[config.mk]
export PLATFORM = asap7
export DESIGN_NAME = uart_rx
export DESIGN_NICKNAME = d
export VERILOG_FILES = /design/src/rtl/uart_rx.sv
export SDC_FILE = /design/constraint.sdc
export NUM_CORES = 1
export LEC_CHECK = 0
export BUFFER_PORTS_ARGS = -buffer_cell BUFx2_ASAP7_75t_R
export CELL_PAD_IN_SITES_DETAIL_PLACEMENT = 1
export CELL_PAD_IN_SITES_GLOBAL_PLACEMENT = 2
export CORE_AREA = 1 1 9.4 11.3
export CORNER = WC
export CTS_CLUSTER_SIZE = 20
export DETAILED_ROUTE_END_ITERATION = 10
export DIE_AREA = 0 0 10.4 12.3
export PLACE_DENSITY = 0.88
export SETUP_SLACK_MARGIN = 20.0
export SYNTH_ARGS = -nofsm -noshare
export SYNTH_HDL_FRONTEND = slang
export SYNTH_SLANG_ARGS = --single-unit
[constraint.sdc]
# times in ps, capacitances in fF
create_clock -name clk -period 820 [get_ports clk]
set_clock_uncertainty 5 [all_clocks]
set_input_delay 164 -clock clk [delete_from_list [all_inputs] [get_ports clk]]
set_output_delay 164 -clock clk [all_outputs]
set_load 2 [all_outputs]
[src/rtl/uart_rx.sv]
// 8N1 serial receiver: synchronises rx, qualifies the start bit at its centre,
// samples eight data bits LSB-first plus a stop bit, and strobes each byte.
module uart_rx #(
  parameter int clk_rate  = 50000000,
  parameter int baud_rate = 115200,
  parameter int clk_div   = clk_rate / baud_rate
) (
  input  logic       clk,
  input  logic       rst,
  input  logic       rx,
  output logic [7:0] rx_dout,
  output logic       rx_valid,
  output logic       rx_busy,
  output logic       rx_frame_err
);

  localparam logic [16:0] half_m1 = 17'(clk_div / 2 - 1);
  localparam logic [16:0] bit_m1  = 17'(clk_div - 1);

  typedef enum logic [2:0] {
    RX_WAIT  = 3'd0,
    RX_IDLE  = 3'd1,
    RX_START = 3'd2,
    RX_DATA  = 3'd3,
    RX_STOP  = 3'd4
  } rx_state_t;

  rx_state_t   state, state_nx;
  logic        rx_meta, rx_s;
  logic [16:0] clk_cnt, clk_cnt_nx;
  logic [2:0]  data_index, data_index_nx;
  logic [7:0]  shift_reg, shift_nx;
  logic [7:0]  dout_nx;
  logic        valid_nx, busy_nx, ferr_nx;

  always_ff @(posedge clk or posedge rst) begin
    if (rst) begin
      rx_meta <= 1'b0;
      rx_s    <= 1'b0;
    end else begin
      rx_meta <= rx;
      rx_s    <= rx_meta;
    end
  end

  always_ff @(posedge clk or posedge rst) begin
    if (rst) begin
      state        <= RX_WAIT;
      clk_cnt      <= '0;
      data_index   <= '0;
      shift_reg    <= '0;
      rx_dout      <= '0;
      rx_valid     <= 1'b0;
      rx_busy      <= 1'b0;
      rx_frame_err <= 1'b0;
    end else begin
      state        <= state_nx;
      clk_cnt      <= clk_cnt_nx;
      data_index   <= data_index_nx;
      shift_reg    <= shift_nx;
      rx_dout      <= dout_nx;
      rx_valid     <= valid_nx;
      rx_busy      <= busy_nx;
      rx_frame_err <= ferr_nx;
    end
  end

  always_comb begin
    state_nx      = state;
    clk_cnt_nx    = clk_cnt;
    data_index_nx = data_index;
    shift_nx      = shift_reg;
    dout_nx       = rx_dout;
    valid_nx      = 1'b0;
    ferr_nx       = 1'b0;
    busy_nx       = rx_busy;
    case (state)
      // Wait for a high line so a stuck-low rx is never taken as a start bit.
      RX_WAIT: begin
        busy_nx = 1'b0;
        if (rx_s) state_nx = RX_IDLE;
      end
      RX_IDLE: begin
        busy_nx       = 1'b0;
        clk_cnt_nx    = '0;
        data_index_nx = '0;
        if (!rx_s) begin
          state_nx = RX_START;
          busy_nx  = 1'b1;
        end
      end
      RX_START: begin
        if (clk_cnt == half_m1) begin
          if (!rx_s) begin
            clk_cnt_nx = '0;
            state_nx   = RX_DATA;
          end else begin
            state_nx = RX_IDLE;
            busy_nx  = 1'b0;
          end
        end else begin
          clk_cnt_nx = clk_cnt + 17'd1;
        end
      end
      RX_DATA: begin
        if (clk_cnt == bit_m1) begin
          shift_nx[data_index] = rx_s;
          clk_cnt_nx           = '0;
          if (data_index == 3'd7) begin
            state_nx      = RX_STOP;
            data_index_nx = '0;
          end else begin
            data_index_nx = data_index + 3'd1;
          end
        end else begin
          clk_cnt_nx = clk_cnt + 17'd1;
        end
      end
      RX_STOP: begin
        if (clk_cnt == bit_m1) begin
          busy_nx    = 1'b0;
          clk_cnt_nx = '0;
          if (rx_s) begin
            dout_nx  = shift_reg;
            valid_nx = 1'b1;
            state_nx = RX_IDLE;
          end else begin
            ferr_nx  = 1'b1;
            state_nx = RX_WAIT;
          end
        end else begin
          clk_cnt_nx = clk_cnt + 17'd1;
        end
      end
      default: state_nx = RX_WAIT;
    endcase
  end

endmodule
# --- Yosys cells after proc, flatten, opt, wreduce, memory -nomap -nowiden ---
# Index checks and enable logic that the tools add are counted.
totals:
  out_inout_bits: 11
  word_cells: 70
  ff_bits: 44
  input_bits: 3
classes:
  add_sub_neg: 2
  reduce_logical: 12
  muxes: 29
  eq_ne: 15
  magnitude_cmp: 2
op_table:
  columns: ["cell", "count"]
  rows:
  - ["17-bit two-way mux", 3]
  - ["17-bit one-hot mux with 3 select lines", 1]
  - ["3-bit two-way mux", 8]
  - ["17-bit by 1-bit adder with 17-bit output, second input constant", 1]
  - ["17-bit by 8-bit == test with 1-bit output, second input constant", 1]
  - ["17-bit by 9-bit == test with 1-bit output, second input constant", 1]
  - ["3-bit one-hot mux with 5 select lines", 1]
  - ["2-bit != test, second input constant", 7]
  - ["1-bit two-way mux", 11]
  - ["8-bit bitwise mux", 1]
  - ["3-bit by 2-bit == test with 1-bit output, second input constant", 2]
  - ["3-bit == test, second input constant", 2]
  - ["3-bit one-hot mux with 2 select lines", 1]
  - ["2-bit AND reduction", 3]
  - ["6-bit AND reduction", 1]
  - ["3-bit by 4-bit less-than comparator with 1-bit output, second input constant", 1]
  - ["1-bit one-hot mux with 4 select lines", 1]
  - ["4-bit AND reduction", 1]
  - ["4-bit nonzero test", 1]
  - ["3-bit by 1-bit adder with 3-bit output, second input constant", 1]
  - ["1-bit demux with 3-bit select", 1]
  - ["3-bit by 1-bit == test with 1-bit output, second input constant", 1]
  - ["3-bit by 1-bit >= comparator with 1-bit output, second input constant", 1]
  - ["3-bit zero test", 1]
  - ["other kinds (7)", 7]

# --- Longest topological paths before layout ---
# Gate-level depths: netlist of run 1.
logic_depth:
  word_depth: 5
  ltp_mapped: 9
  mapped_depth_nobuf: 6

# --- Least setup slack after synthesis of run 1 ---
# No wires, ideal clock.
synth_timing:
  path_type: "register -> register"
  start: "register clk_cnt[8]"
  end: "register clk_cnt[14]"
  required_ps: 780.0
  stages_incl_launch_ff: 8
  setup_slack_ps: 328.9
  t_arrival_ps: 451.1
  period_less_slack_ps: 491.1
  path_buffers: 1
  setup_ps: 35.0
  path_cell_list: "DFFASRHQNx1 > INVx1 > OR5x1 > AOI221x1 > AO21x2 > BUFx6f > OR3x1 > AND3x2"
synth_via:
  elab_chain_cells: 3
  word_cells_on_any_way: 8
  cone_classes: "add/sub: 1; eq/ne: 3; mux: 3; reduce/logical: 1"
synth_lines:
  columns: ["item", "line_no", "rtl"]
  rows:
  - ["start, declared", "30", "logic [16:0] clk_cnt, clk_cnt_nx;"]
  - ["start signal, assigned", "58", "clk_cnt <= clk_cnt_nx;"]
  - ["17-bit by 1-bit adder with 17-bit output, or another cell as far along", "102, 116, 132", null]
  - ["17-bit two-way mux, or another cell as far along", "93", "if (clk_cnt == half_m1) begin"]
  - ["17-bit one-hot mux with 3 select lines or 2-bit AND reduction (tied branches)", null, null]
# Parallel ways exist; a longest one is shown, timed or not.
# A chain may end at the register's enable or synchronous reset.

# --- Worst setup path in the final report of run 1 ---
layout_timing:
  start: "register clk_cnt[7]"
  end: "register rx_dout[3]"
layout_via:
  elab_chain_cells: 2
layout_lines:
  columns: ["item", "line_no", "rtl"]
  rows:
  - ["17-bit by 9-bit == test with 1-bit output", "120", "if (clk_cnt == bit_m1) begin"]
  - ["3-bit AND reduction (no line)", null, null]
  - ["end signal, assigned", "61", "rx_dout <= dout_nx;"]
  - ["end, declared", "11", "output logic [7:0] rx_dout,"]
# No other way between the ends.

==> run_results.csv, run 1 <==
group,metric,value,unit
status,status,"finished, final reports clean",
routing,wirelength,706,um
routing,m3WireLength,414,um
setup_path,start_kind,"flip-flop",
clock_tree,cts_max_level,2,
power,swShare,42.8,%
clock_tree,cts_resized,0,
clock_tree,cts_made_buffers,5,
routing,route.detailed.drc,0,
sta,period_minus_slack,546,ps
floorplan,io_pins,14,
routing,drt_iter0_markers,59,
clock_tree,hold_buffers,0,
setup_path,reg2reg_from,"clk_cnt[7]",
layout,regArea,16.7,um^2
layout,largest_reg_flops,17,
routing,firstDrtPassIters,3,
sta,setup_violations,0,
clock_tree,insertion_delay,82,ps
run,cap_violations,0,
power,leakagePower,0.421,uW
sta,grt_setup_unrepaired,"no",
placed_design,io_buffers,13,
global_routing,first_global_vias,2434,
setup_path,cp.arrival,596,ps
yosys,yosys-top-cells-count,"44 x DFFASRHQNx1, 32 x INVx1, 16 x AO21x1, 15 x NAND2x1",
layout,antenna_cells,0,
setup_path,r2r_setup_slack,274,ps
sta,fin_setup_tns,0,ps
placed_design,placed_area,41.2,um^2
routing,viasPerCell,6.41,
clock_tree,post-cts-setup-buffers,0,
yosys,ys_ff_latch,44,
sta,whs,61.8,ps
power,ir_worst_vdd,1.35,mV
power,internal_power,73.5,uW
sta,final-hold-violation-count,0,
yosys,yosysTopAreaCellShare,43.9,%
layout,design_area,41.9,um^2
yosys,yosys_warnings,1,
setup_path,regToRegEndpoint,"rx_dout[3]",
floorplan,fp.dieH,12.3,um
routing,ant_nets,0,
layout,final_nets,315,
power,pwr-share-seq,34.9,%
layout,multiInputGateArea,17.6,um^2
clock_tree,numClockSinks,44,
yosys,syn-cell-area,38.0,um^2
sta,fmaxAchievable,1.83,GHz
routing,wl_m2,255,um
layout,area_growth,10.3,%
global_routing,track_usage,7.04,%
power,power.density,3090,nW/um^2
global_routing,grt_remaining_overflow,0,
setup_path,endpoint,"rx_dout[3]",
yosys,yosysMostFrequentCell,"DFFASRHQNx1",
floorplan,core.rowCount,37,
setup_path,critical_path.startpoint,"clk_cnt[7]",
layout,final_util,50.1,%
layout,fill_cells,581,
clock_tree,clockBufferDepth,2,
power,p_comb_share,45.8,%
floorplan,die_area,128,um^2
sta,finalWorstSetupSlack,274,ps
floorplan,start_util,45.4,%
routing,vias,2481,
routing,m4_length,22,um
clock_tree,cts_tree,"built",
global_routing,grt_max_degree,26,
setup_path,crit_type,"reg -> reg",
setup_path,worst_ep_required_time,870,ps
setup_path,reg2reg_depth,5,
power,clockPowerShare,19.3,%
yosys,yosysSeqAreaShare,43.9,%
clock_tree,root_buffer,"BUFx2",
routing,wl_per_cell,1.82,um
sta,fin_crit_sh,66.6,%
clock_tree,clk_pin_slew,56,ps
yosys,yosysUniqueCellTypes,41,
yosys,synth-async-reset-ratio,100,%
setup_path,end_kind,"flip-flop",
sta,drv_slew,0,
yosys,synth_top_area_cell,"DFFASRHQNx1",
setup_path,cp_max_fo,17,
placed_design,hpwl,542,um
yosys,syn_avg_cell_area,0.143,um^2
global_routing,grt_pass1_wl,1160,um
layout,drive_gt1_share,24.0,%
sta,worst_slew_pin_slew,221,ps
yosys,synth_flop_cell,"DFFASRHQNx1",
worst_hold_path,worstHoldPathType,"reg -> reg",
floorplan,die_x,10.4,um
yosys,syn_inst,265,
floorplan,core_area,83.6,um^2
power,p_sw,55.3,uW
placed_design,place.gp.congestion,0.524,
placed_design,place_ws,277,ps
sta,slew_headroom,31.0,%
yosys,synth.area.top_cells,"DFFASRHQNx1 44%, AO21x1 3.7%, INVx1 3.7%",
[worst min-delay path by stage]
stage | slack (ps) | depth (start not counted) | from | to
2_1_floorplan | 62 | 1 | rx_meta | rx_s
3_3_place_gp | 63 | 1 | rx_meta | rx_s
6_report | 62 | 1 | rx_meta | rx_s
5_1_grt | 58 | 1 | rx | rx_meta
4_1_cts | 62 | 1 | rx_meta | rx_s
3_5_place_dp | 63 | 1 | rx_meta | rx_s
[cell families (layout without fill, tap and decap cells)]
kind of cell,after synthesis,after routing,share of synthesized area [%]
xor gates and xnor gates,3,3,1.27
AOI/OAI and AO/OA,71,71,21.8
other,1,44,0.115
DFF,44,44,43.9
and+or+nand+nor,93,93,23.4
buffers and inverters,53,58,9.52
[per-stage QoR]
stage / total power [uW] / instances
4_1_cts: 130 / 387
2_1_floorplan: 103 / 308
3_3_place_gp: 105 / 379
6_report: 129 / 387
5_1_grt: 135 / 387
3_5_place_dp: 105 / 379
[worst max-delay path: stages, from the launching register on]
cell and delay [ps]:
DFFASRHQNx1 119, INVx1 25, AND4x1 68, AND3x1 80, AND4x1 149, OA21x2 68
[cell type report]
cell class                 instances  area share, %
multi-input combinational        167           42.1
clock buffer                       8           1.64
timing repair buffer              14           2.44
tie                               44           4.60
tap                               74           5.15
sequential                        44           39.8
inverter                          36           4.21
[cell usage in the layout (no fill, tap or decap), types with 3 or more instances in the layout]
| cell | instances |
|---|---|
| OR4x1 | 3 |
| TIEHIx1 | 44 |
| NAND2x1 | 15 |
| AOI21x1 | 9 |
| DFFASRHQNx1 | 44 |
| OR2x2 | 5 |
| AND2x2 | 8 |
| OAI21x1 | 9 |
| BUFx2 | 21 |
| NOR2x1 | 13 |
| AO21x1 | 16 |
| AND4x1 | 11 |
| AND3x1 | 10 |
| OR3x1 | 13 |
| OA211x2 | 8 |
| AO32x1 | 6 |
| INVx1 | 31 |
| OA21x2 | 11 |
| INVx2 | 3 |
| OR5x1 | 4 |
[power by group through the flow]
stage	clock [uW]	sequential [uW]	combinational [uW]
6_report	24.9	45.1	59.2
5_1_grt	26.9	45.8	62.5
4_1_cts	25.5	45.2	59.5
3_5_place_dp	0	46.3	59.0
3_3_place_gp	0	46.1	58.6
2_1_floorplan	0	42.2	60.4
[per-layer routing]
metal	track usage, %	vias up	share of wire, %
M6	0	0	0
M7	0	-	0
M4	1.44	13	3.1
M5	1.96	0	1.8
M1	-	973	-
M3	16.9	66	59
M2	13.5	1429	36
No activity file was read; power rests on OpenSTA's default activity.
==> run 2, diff against run 1 <==
--- a/config.mk
+++ b/config.mk
@@ -8,12 +8,12 @@
 export BUFFER_PORTS_ARGS = -buffer_cell BUFx2_ASAP7_75t_R
 export CELL_PAD_IN_SITES_DETAIL_PLACEMENT = 1
 export CELL_PAD_IN_SITES_GLOBAL_PLACEMENT = 2
-export CORE_AREA = 1 1 9.4 11.3
+export CORE_AREA = 1 1 10.3 12.3
 export CORNER = WC
 export CTS_CLUSTER_SIZE = 20
 export DETAILED_ROUTE_END_ITERATION = 10
-export DIE_AREA = 0 0 10.4 12.3
-export PLACE_DENSITY = 0.88
+export DIE_AREA = 0 0 11.3 13.3
+export PLACE_DENSITY = 0.78
 export SETUP_SLACK_MARGIN = 20.0
 export SYNTH_ARGS = -nofsm -noshare
 export SYNTH_HDL_FRONTEND = slang
==> constraint.sdc (replaced) <==
# times in ps, capacitances in fF
create_clock -name clk -period 482 [get_ports clk]
set_clock_uncertainty 5 [all_clocks]
set_input_delay 96.4 -clock clk [delete_from_list [all_inputs] [get_ports clk]]
set_output_delay 96.4 -clock clk [all_outputs]
set_load 2 [all_outputs]
==> run_results.csv, run 2 (synthesis gave the netlist of run 1 again) <==
group,metric,value,unit
worst_hold_path,worstHoldPathType,"in -> reg",
layout,drive_gt1_share,33.7,%
status,status,"finished, final reports clean",
routing,route.detailed.drc,0,
floorplan,io_pins,14,
setup_path,start_kind,"flip-flop",
routing,wl_per_cell,1.82,um
layout,final_nets,358,
routing,wirelength,798,um
layout,final_common_cell,"BUFx2",
clock_tree,cts_tree,"built",
routing,m3WireLength,458,um
sta,final-hold-violation-count,0,
sta,fin_crit_sh,95.7,%
setup_path,cp_max_fo,6,
sta,period_minus_slack,461,ps
layout,final_util,44.6,%
setup_path,reg2reg_depth,6,
setup_path,worst_ep_required_time,557,ps
sta,drv_slew,0,
placed_design,place.gp.congestion,0.558,
power,leakagePower,0.490,uW
clock_tree,clk_pin_slew,40,ps
placed_design,io_buffers,13,
floorplan,core_area,102,um^2
clock_tree,numClockSinks,44,
routing,m4_length,32,um
sta,fin_setup_tns,0,ps
layout,most-common-layout-cells,"47 x BUFx2, 44 x DFFASRHQNx1, 44 x TIEHIx1",
clock_tree,cts_made_buffers,5,
sta,slew_headroom,47.8,%
sta,whs,30.2,ps
floorplan,die_x,11.3,um
global_routing,grt_remaining_overflow,0,
layout,fin_cells,438,
sta,setup_violations,0,
routing,vias,2730,
sta,grt_setup_unrepaired,"yes",
floorplan,core.rowCount,41,
routing,drt_iter0_markers,56,
placed_design,hpwl,595,um
routing,wl_m2,293,um
floorplan,die_area,150,um^2
worst_hold_path,min_path_cells,2,
layout,regArea,16.7,um^2
sta,worst_slew_pin_slew,167,ps
global_routing,grt_max_degree,24,
layout,fill_cells,688,
layout,largest_reg_flops,17,
routing,top_layer,"M5",
layout,antenna_cells,0,
clock_tree,insertion_delay,83,ps
clock_tree,cts_max_level,2,
layout,area_growth,20.1,%
setup_path,end_kind,"flip-flop",
global_routing,track_usage,6.82,%
run,cap_violations,0,
global_routing,first_global_vias,2628,
setup_path,crit_type,"reg -> reg",
layout,multiInputGateArea,17.9,um^2
clock_tree,clockBufferDepth,2,
floorplan,start_util,37.1,%
routing,firstDrtPassIters,4,
routing,viasPerCell,6.23,
placed_design,dp.cells,418,
setup_path,cp.arrival,536,ps
power,power.density,5540,nW/um^2
floorplan,fp.dieH,13.3,um
power,ir_worst_vdd,2.70,mV
global_routing,grt_pass1_wl,1300,um
routing,ant_nets,0,
clock_tree,root_buffer,"BUFx4",
sta,fmaxAchievable,2.17,GHz
-- run 2: cell types whose count changed in the layout (fill, tap and decap cells not counted), sizes merged --
cell,delta
BUF,+38
OR3,+1
AO21,+1
INV,+3
-- run 2: area by class of cell --
| class | count | area share (%) |
|---|---|---|
| inverter | 36 | 3.87 |
| multi-input combinational | 169 | 39.2 |
| tie | 44 | 4.22 |
| timing repair buffer | 55 | 9.31 |
| sequential | 44 | 36.6 |
| clock buffer | 5 | 1.12 |
| clock inverter | 3 | 0.480 |
| tap | 82 | 5.24 |
-- run 2: power by group --
| group | internal [uW] | switching [uW] | total, uW |
|---|---|---|---|
| combinational | 66.0 | 71.4 | 138 |
| sequential | 63.0 | 6.13 | 69.3 |
| clock | 16.8 | 28.9 | 45.8 |
-- run 2: per-layer routing --
layer  GRT usage [%]  vias up
M1                 -     1063
M2              13.6     1563
M3              16.0       91
M4              1.50       13
M5              1.59        0
M6                 0        0
M7                 0        -
-- run 2: final timing paths --
check	start	to	slack (ps)
worst max-delay path	clk_cnt[4]	clk_cnt[15]	21
worst min-delay path	rx	rx_meta	30
worst max register to register	clk_cnt[4]	clk_cnt[15]	21
worst min register to register	rx_meta	rx_s	62
max in group asynchronous	rst	clk_cnt[1]	301
min in group asynchronous	rst	rx_dout[4]	36
-- run 2: repair_timing --
item | in CTS | in global routing
setup buffers | 6 | 3
hold endpoints to repair | 0 | 1
resized for setup | 1 | 5
gates cloned | 2 | 0
hold buffers | 0 | 1
setup endpoints to repair | 14 | 21
pin swaps | 4 | 9
-- run 2: through the flow --
step | cell area [um^2] | power (uW) | setup slack (ps)
floorplan | 39.9 | 174 | -6.01
CTS | 45.2 | 253 | 13.6
detailed placement | 43.7 | 195 | 2.77
global route | 45.6 | 265 | 12.2
global placement | 43.7 | 194 | 4.64
finish | 45.6 | 253 | 20.6
-- run 2: worst max-delay path, cell delays in order (launching register included) --
cell and delay, ps:
DFFASRHQNx1 104, OR5x1 86, OR2x2 43, OR3x1 58
AO21x2 62, OR3x1 57, AO21x2 41
==> run 3, diff against run 2 <==
--- a/config.mk
+++ b/config.mk
@@ -5,15 +5,16 @@
 export SDC_FILE = /design/constraint.sdc
 export NUM_CORES = 1
 export LEC_CHECK = 0
+export ABC_AREA = 1
 export BUFFER_PORTS_ARGS = -buffer_cell BUFx2_ASAP7_75t_R
 export CELL_PAD_IN_SITES_DETAIL_PLACEMENT = 1
 export CELL_PAD_IN_SITES_GLOBAL_PLACEMENT = 2
-export CORE_AREA = 1 1 10.3 12.3
+export CORE_AREA = 1 1 11 13.1
 export CORNER = WC
 export CTS_CLUSTER_SIZE = 20
 export DETAILED_ROUTE_END_ITERATION = 10
-export DIE_AREA = 0 0 11.3 13.3
-export PLACE_DENSITY = 0.78
+export DIE_AREA = 0 0 12 14.1
+export PLACE_DENSITY = 0.79
 export SETUP_SLACK_MARGIN = 20.0
 export SYNTH_ARGS = -nofsm -noshare
 export SYNTH_HDL_FRONTEND = slang
==> run_results.csv, run 3 <==
group,metric,value,unit
setup_path,cp_max_fo,8,
placed_design,place.gp.congestion,0.504,
clock_tree,clockBufferDepth,2,
power,ir_worst_vdd,2.99,mV
sta,worst_slew_pin_slew,153,ps
routing,ant_nets,0,
setup_path,path_common_cell,"NAND2x1",
worst_hold_path,hp-start,"rx",
yosys,yosysTopAreaCellShare,37.9,%
layout,regArea,16.7,um^2
setup_path,crit_cells,8,
setup_path,critical_path.startpoint,"clk_cnt[3]",
yosys,yosysUniqueCellTypes,31,
yosys,ys_ff_latch,44,
floorplan,core.rowCount,44,
yosys,yosys-top-cells-count,"59 x INVx1, 52 x NAND2x1, 44 x DFFASRHQNx1, 39 x NOR2x1, 31 x OAI21x1",
sta,drv_slew,0,
global_routing,grt_remaining_overflow,0,
placed_design,hpwl,630,um
clock_tree,numClockSinks,44,
yosys,synth-async-reset-ratio,100,%
yosys,yosysSeqAreaShare,37.9,%
worst_hold_path,worstHoldPathType,"in -> reg",
routing,viasPerCell,5.50,
run,cap_violations,0,
setup_path,cp_top_family,"simple AND/OR/NAND/NOR gates",
yosys,syn-cell-area,44.0,um^2
layout,final_nets,417,
global_routing,grt_max_degree,24,
sta,slew_headroom,52.1,%
status,status,"finished, final reports clean",
routing,wirelength,781,um
floorplan,io_pins,14,
global_routing,track_usage,6.20,%
sta,grt_setup_unrepaired,"no",
global_routing,grt_pass1_wl,1360,um
placed_design,dp.cells,492,
setup_path,cp.arrival,501,ps
yosys,synth_top_area_cell,"DFFASRHQNx1",
floorplan,die_area,169,um^2
setup_path,crit_buf_inv,0,
setup_path,cpMaxStageDelayCell,"DFFASRHQNx1",
routing,vias,2766,
setup_path,crit_type,"reg -> reg",
clock_tree,root_buffer,"BUFx4",
power,power.density,6010,nW/um^2
setup_path,cp_cell_sequence,"NAND2x2 > NOR2x2 > NAND2x1 > NOR2x1 > NAND2x1 > NOR2x2 > AO21x1 > NAND2x1",
sta,period_minus_slack,447,ps
sta,fin_setup_tns,0,ps
setup_path,reg2reg_depth,8,
routing,firstDrtPassIters,3,
yosys,synth.area.top_cells,"DFFASRHQNx1 38%, NAND2x1 10%, OAI21x1 8.2%",
yosys,syn_avg_cell_area,0.130,um^2
global_routing,first_global_vias,2871,
clock_tree,clk_pin_slew,44,ps
layout,drive_gt1_share,21.2,%
layout,area_growth,16.2,%
setup_path,endpoint,"shift_reg[4]",
routing,drt_iter0_markers,50,
clock_tree,insertion_delay,86,ps
sta,fin_crit_sh,92.7,%
layout,fin_cells,503,
setup_path,end_kind,"flip-flop",
layout,final_common_cell,"INVx1",
sta,setup_violations,0,
routing,wl_per_cell,1.55,um
setup_path,regToRegEndpoint,"shift_reg[4]",
power,leakagePower,0.511,uW
layout,final_util,43.3,%
setup_path,worst_ep_required_time,536,ps
yosys,yosysMostFrequentCell,"INVx1",
setup_path,r2r_setup_slack,35,ps
placed_design,place_ws,34.7,ps
layout,fill_cells,790,
layout,multiInputGateArea,23.5,um^2
placed_design,io_buffers,13,
power,total_power,307,uW
sta,fmaxAchievable,2.24,GHz
yosys,syn_inst,337,
routing,route.detailed.drc,0,
clock_tree,cts_max_level,2,
sta,final-hold-violation-count,0,
setup_path,start_kind,"flip-flop",
clock_tree,cts_made_buffers,5,
yosys,synth_flop_cell,"DFFASRHQNx1",
setup_path,reg2reg_from,"clk_cnt[3]",
yosys,yosys_warnings,1,
layout,largest_reg_flops,17,
sta,finalWorstSetupSlack,35.4,ps
floorplan,start_util,37.3,%
floorplan,fp.dieH,14.1,um
layout,most-common-layout-cells,"58 x INVx1, 51 x NAND2x1, 44 x DFFASRHQNx1, 44 x TIEHIx1, 39 x NOR2x1",
floorplan,die_x,12,um
clock_tree,cts_tree,"built",
layout,antenna_cells,0,
floorplan,core_area,118,um^2
setup_path,max_stage_delay,138,ps
==> run 3: cell families (layout without fill, tap and decap cells) <==
kind of cell              Yosys count  count (layout)  synth area share (%)
AOI/OAI and AO/OA                  62              62                  15.5
DFF                                44              44                  37.9
xor gates and xnor gates           11              11                  4.01
other                               1              44                0.0995
buffers and inverters              71             106                  8.59
and+or+nand+nor                   148             148                  33.9
==> run 3: worst reg2reg max path: cells and delay by family, from the launching register on <==
kind	cells	stage delay (ps)
DFF	1	138
and+or+nand+nor	7	230
AOI/OAI and AO/OA	1	47
==> run 3: worst min path at each step <==
stage / to / slack [ps] / cells after the start
global route: rx_meta / 21 / 2
floorplan: rx_s / 62 / 1
global placement: rx_s / 62 / 1
CTS: rx_meta / 23 / 2
finish: rx_meta / 26 / 2
detailed placement: rx_s / 63 / 1
==> run 3: cell type report <==
cell class,instances,area share [%]
tie,44,3.77
clock inverter,3,0.542
timing repair buffer,35,5.37
inverter,63,5.59
tap,88,5.02
multi-input combinational,221,46.1
clock buffer,5,0.999
sequential,44,32.6
==> run 3: report_power, final <==
part           internal, uW  total [uW]  switching (uW)
Sequential             63.6        74.6            10.9
Clock                  17.7        49.0            31.3
Combinational          60.0         184             123
Total                   141         307             165
==> run 3: routing by layer <==
layer	vias up	wire length (um)	GRT usage [%]
M7	-	0	0
M6	0	0	0
M5	0	16	1.69
M4	13	22	1.39
M3	52	440	14.3
M2	1552	302	12.5
M1	1149	-	-
==> run 3: per-stage QoR <==
stage | hold slack, ps | instance area (um^2)
6_report | 25.6 | 51.1
5_1_grt | 21.1 | 51.1
4_1_cts | 23.3 | 50.8
3_5_place_dp | 63.0 | 50.0
3_3_place_gp | 62.2 | 50.0
2_1_floorplan | 62.2 | 45.9
==> run 3: repair_timing <==
item | in CTS | in global routing
setup endpoints to repair | 0 | 9
hold buffers | 1 | 0
gates resized for setup | 0 | 1
setup buffers | 0 | 2
endpoints found under the hold margin | 1 | 0
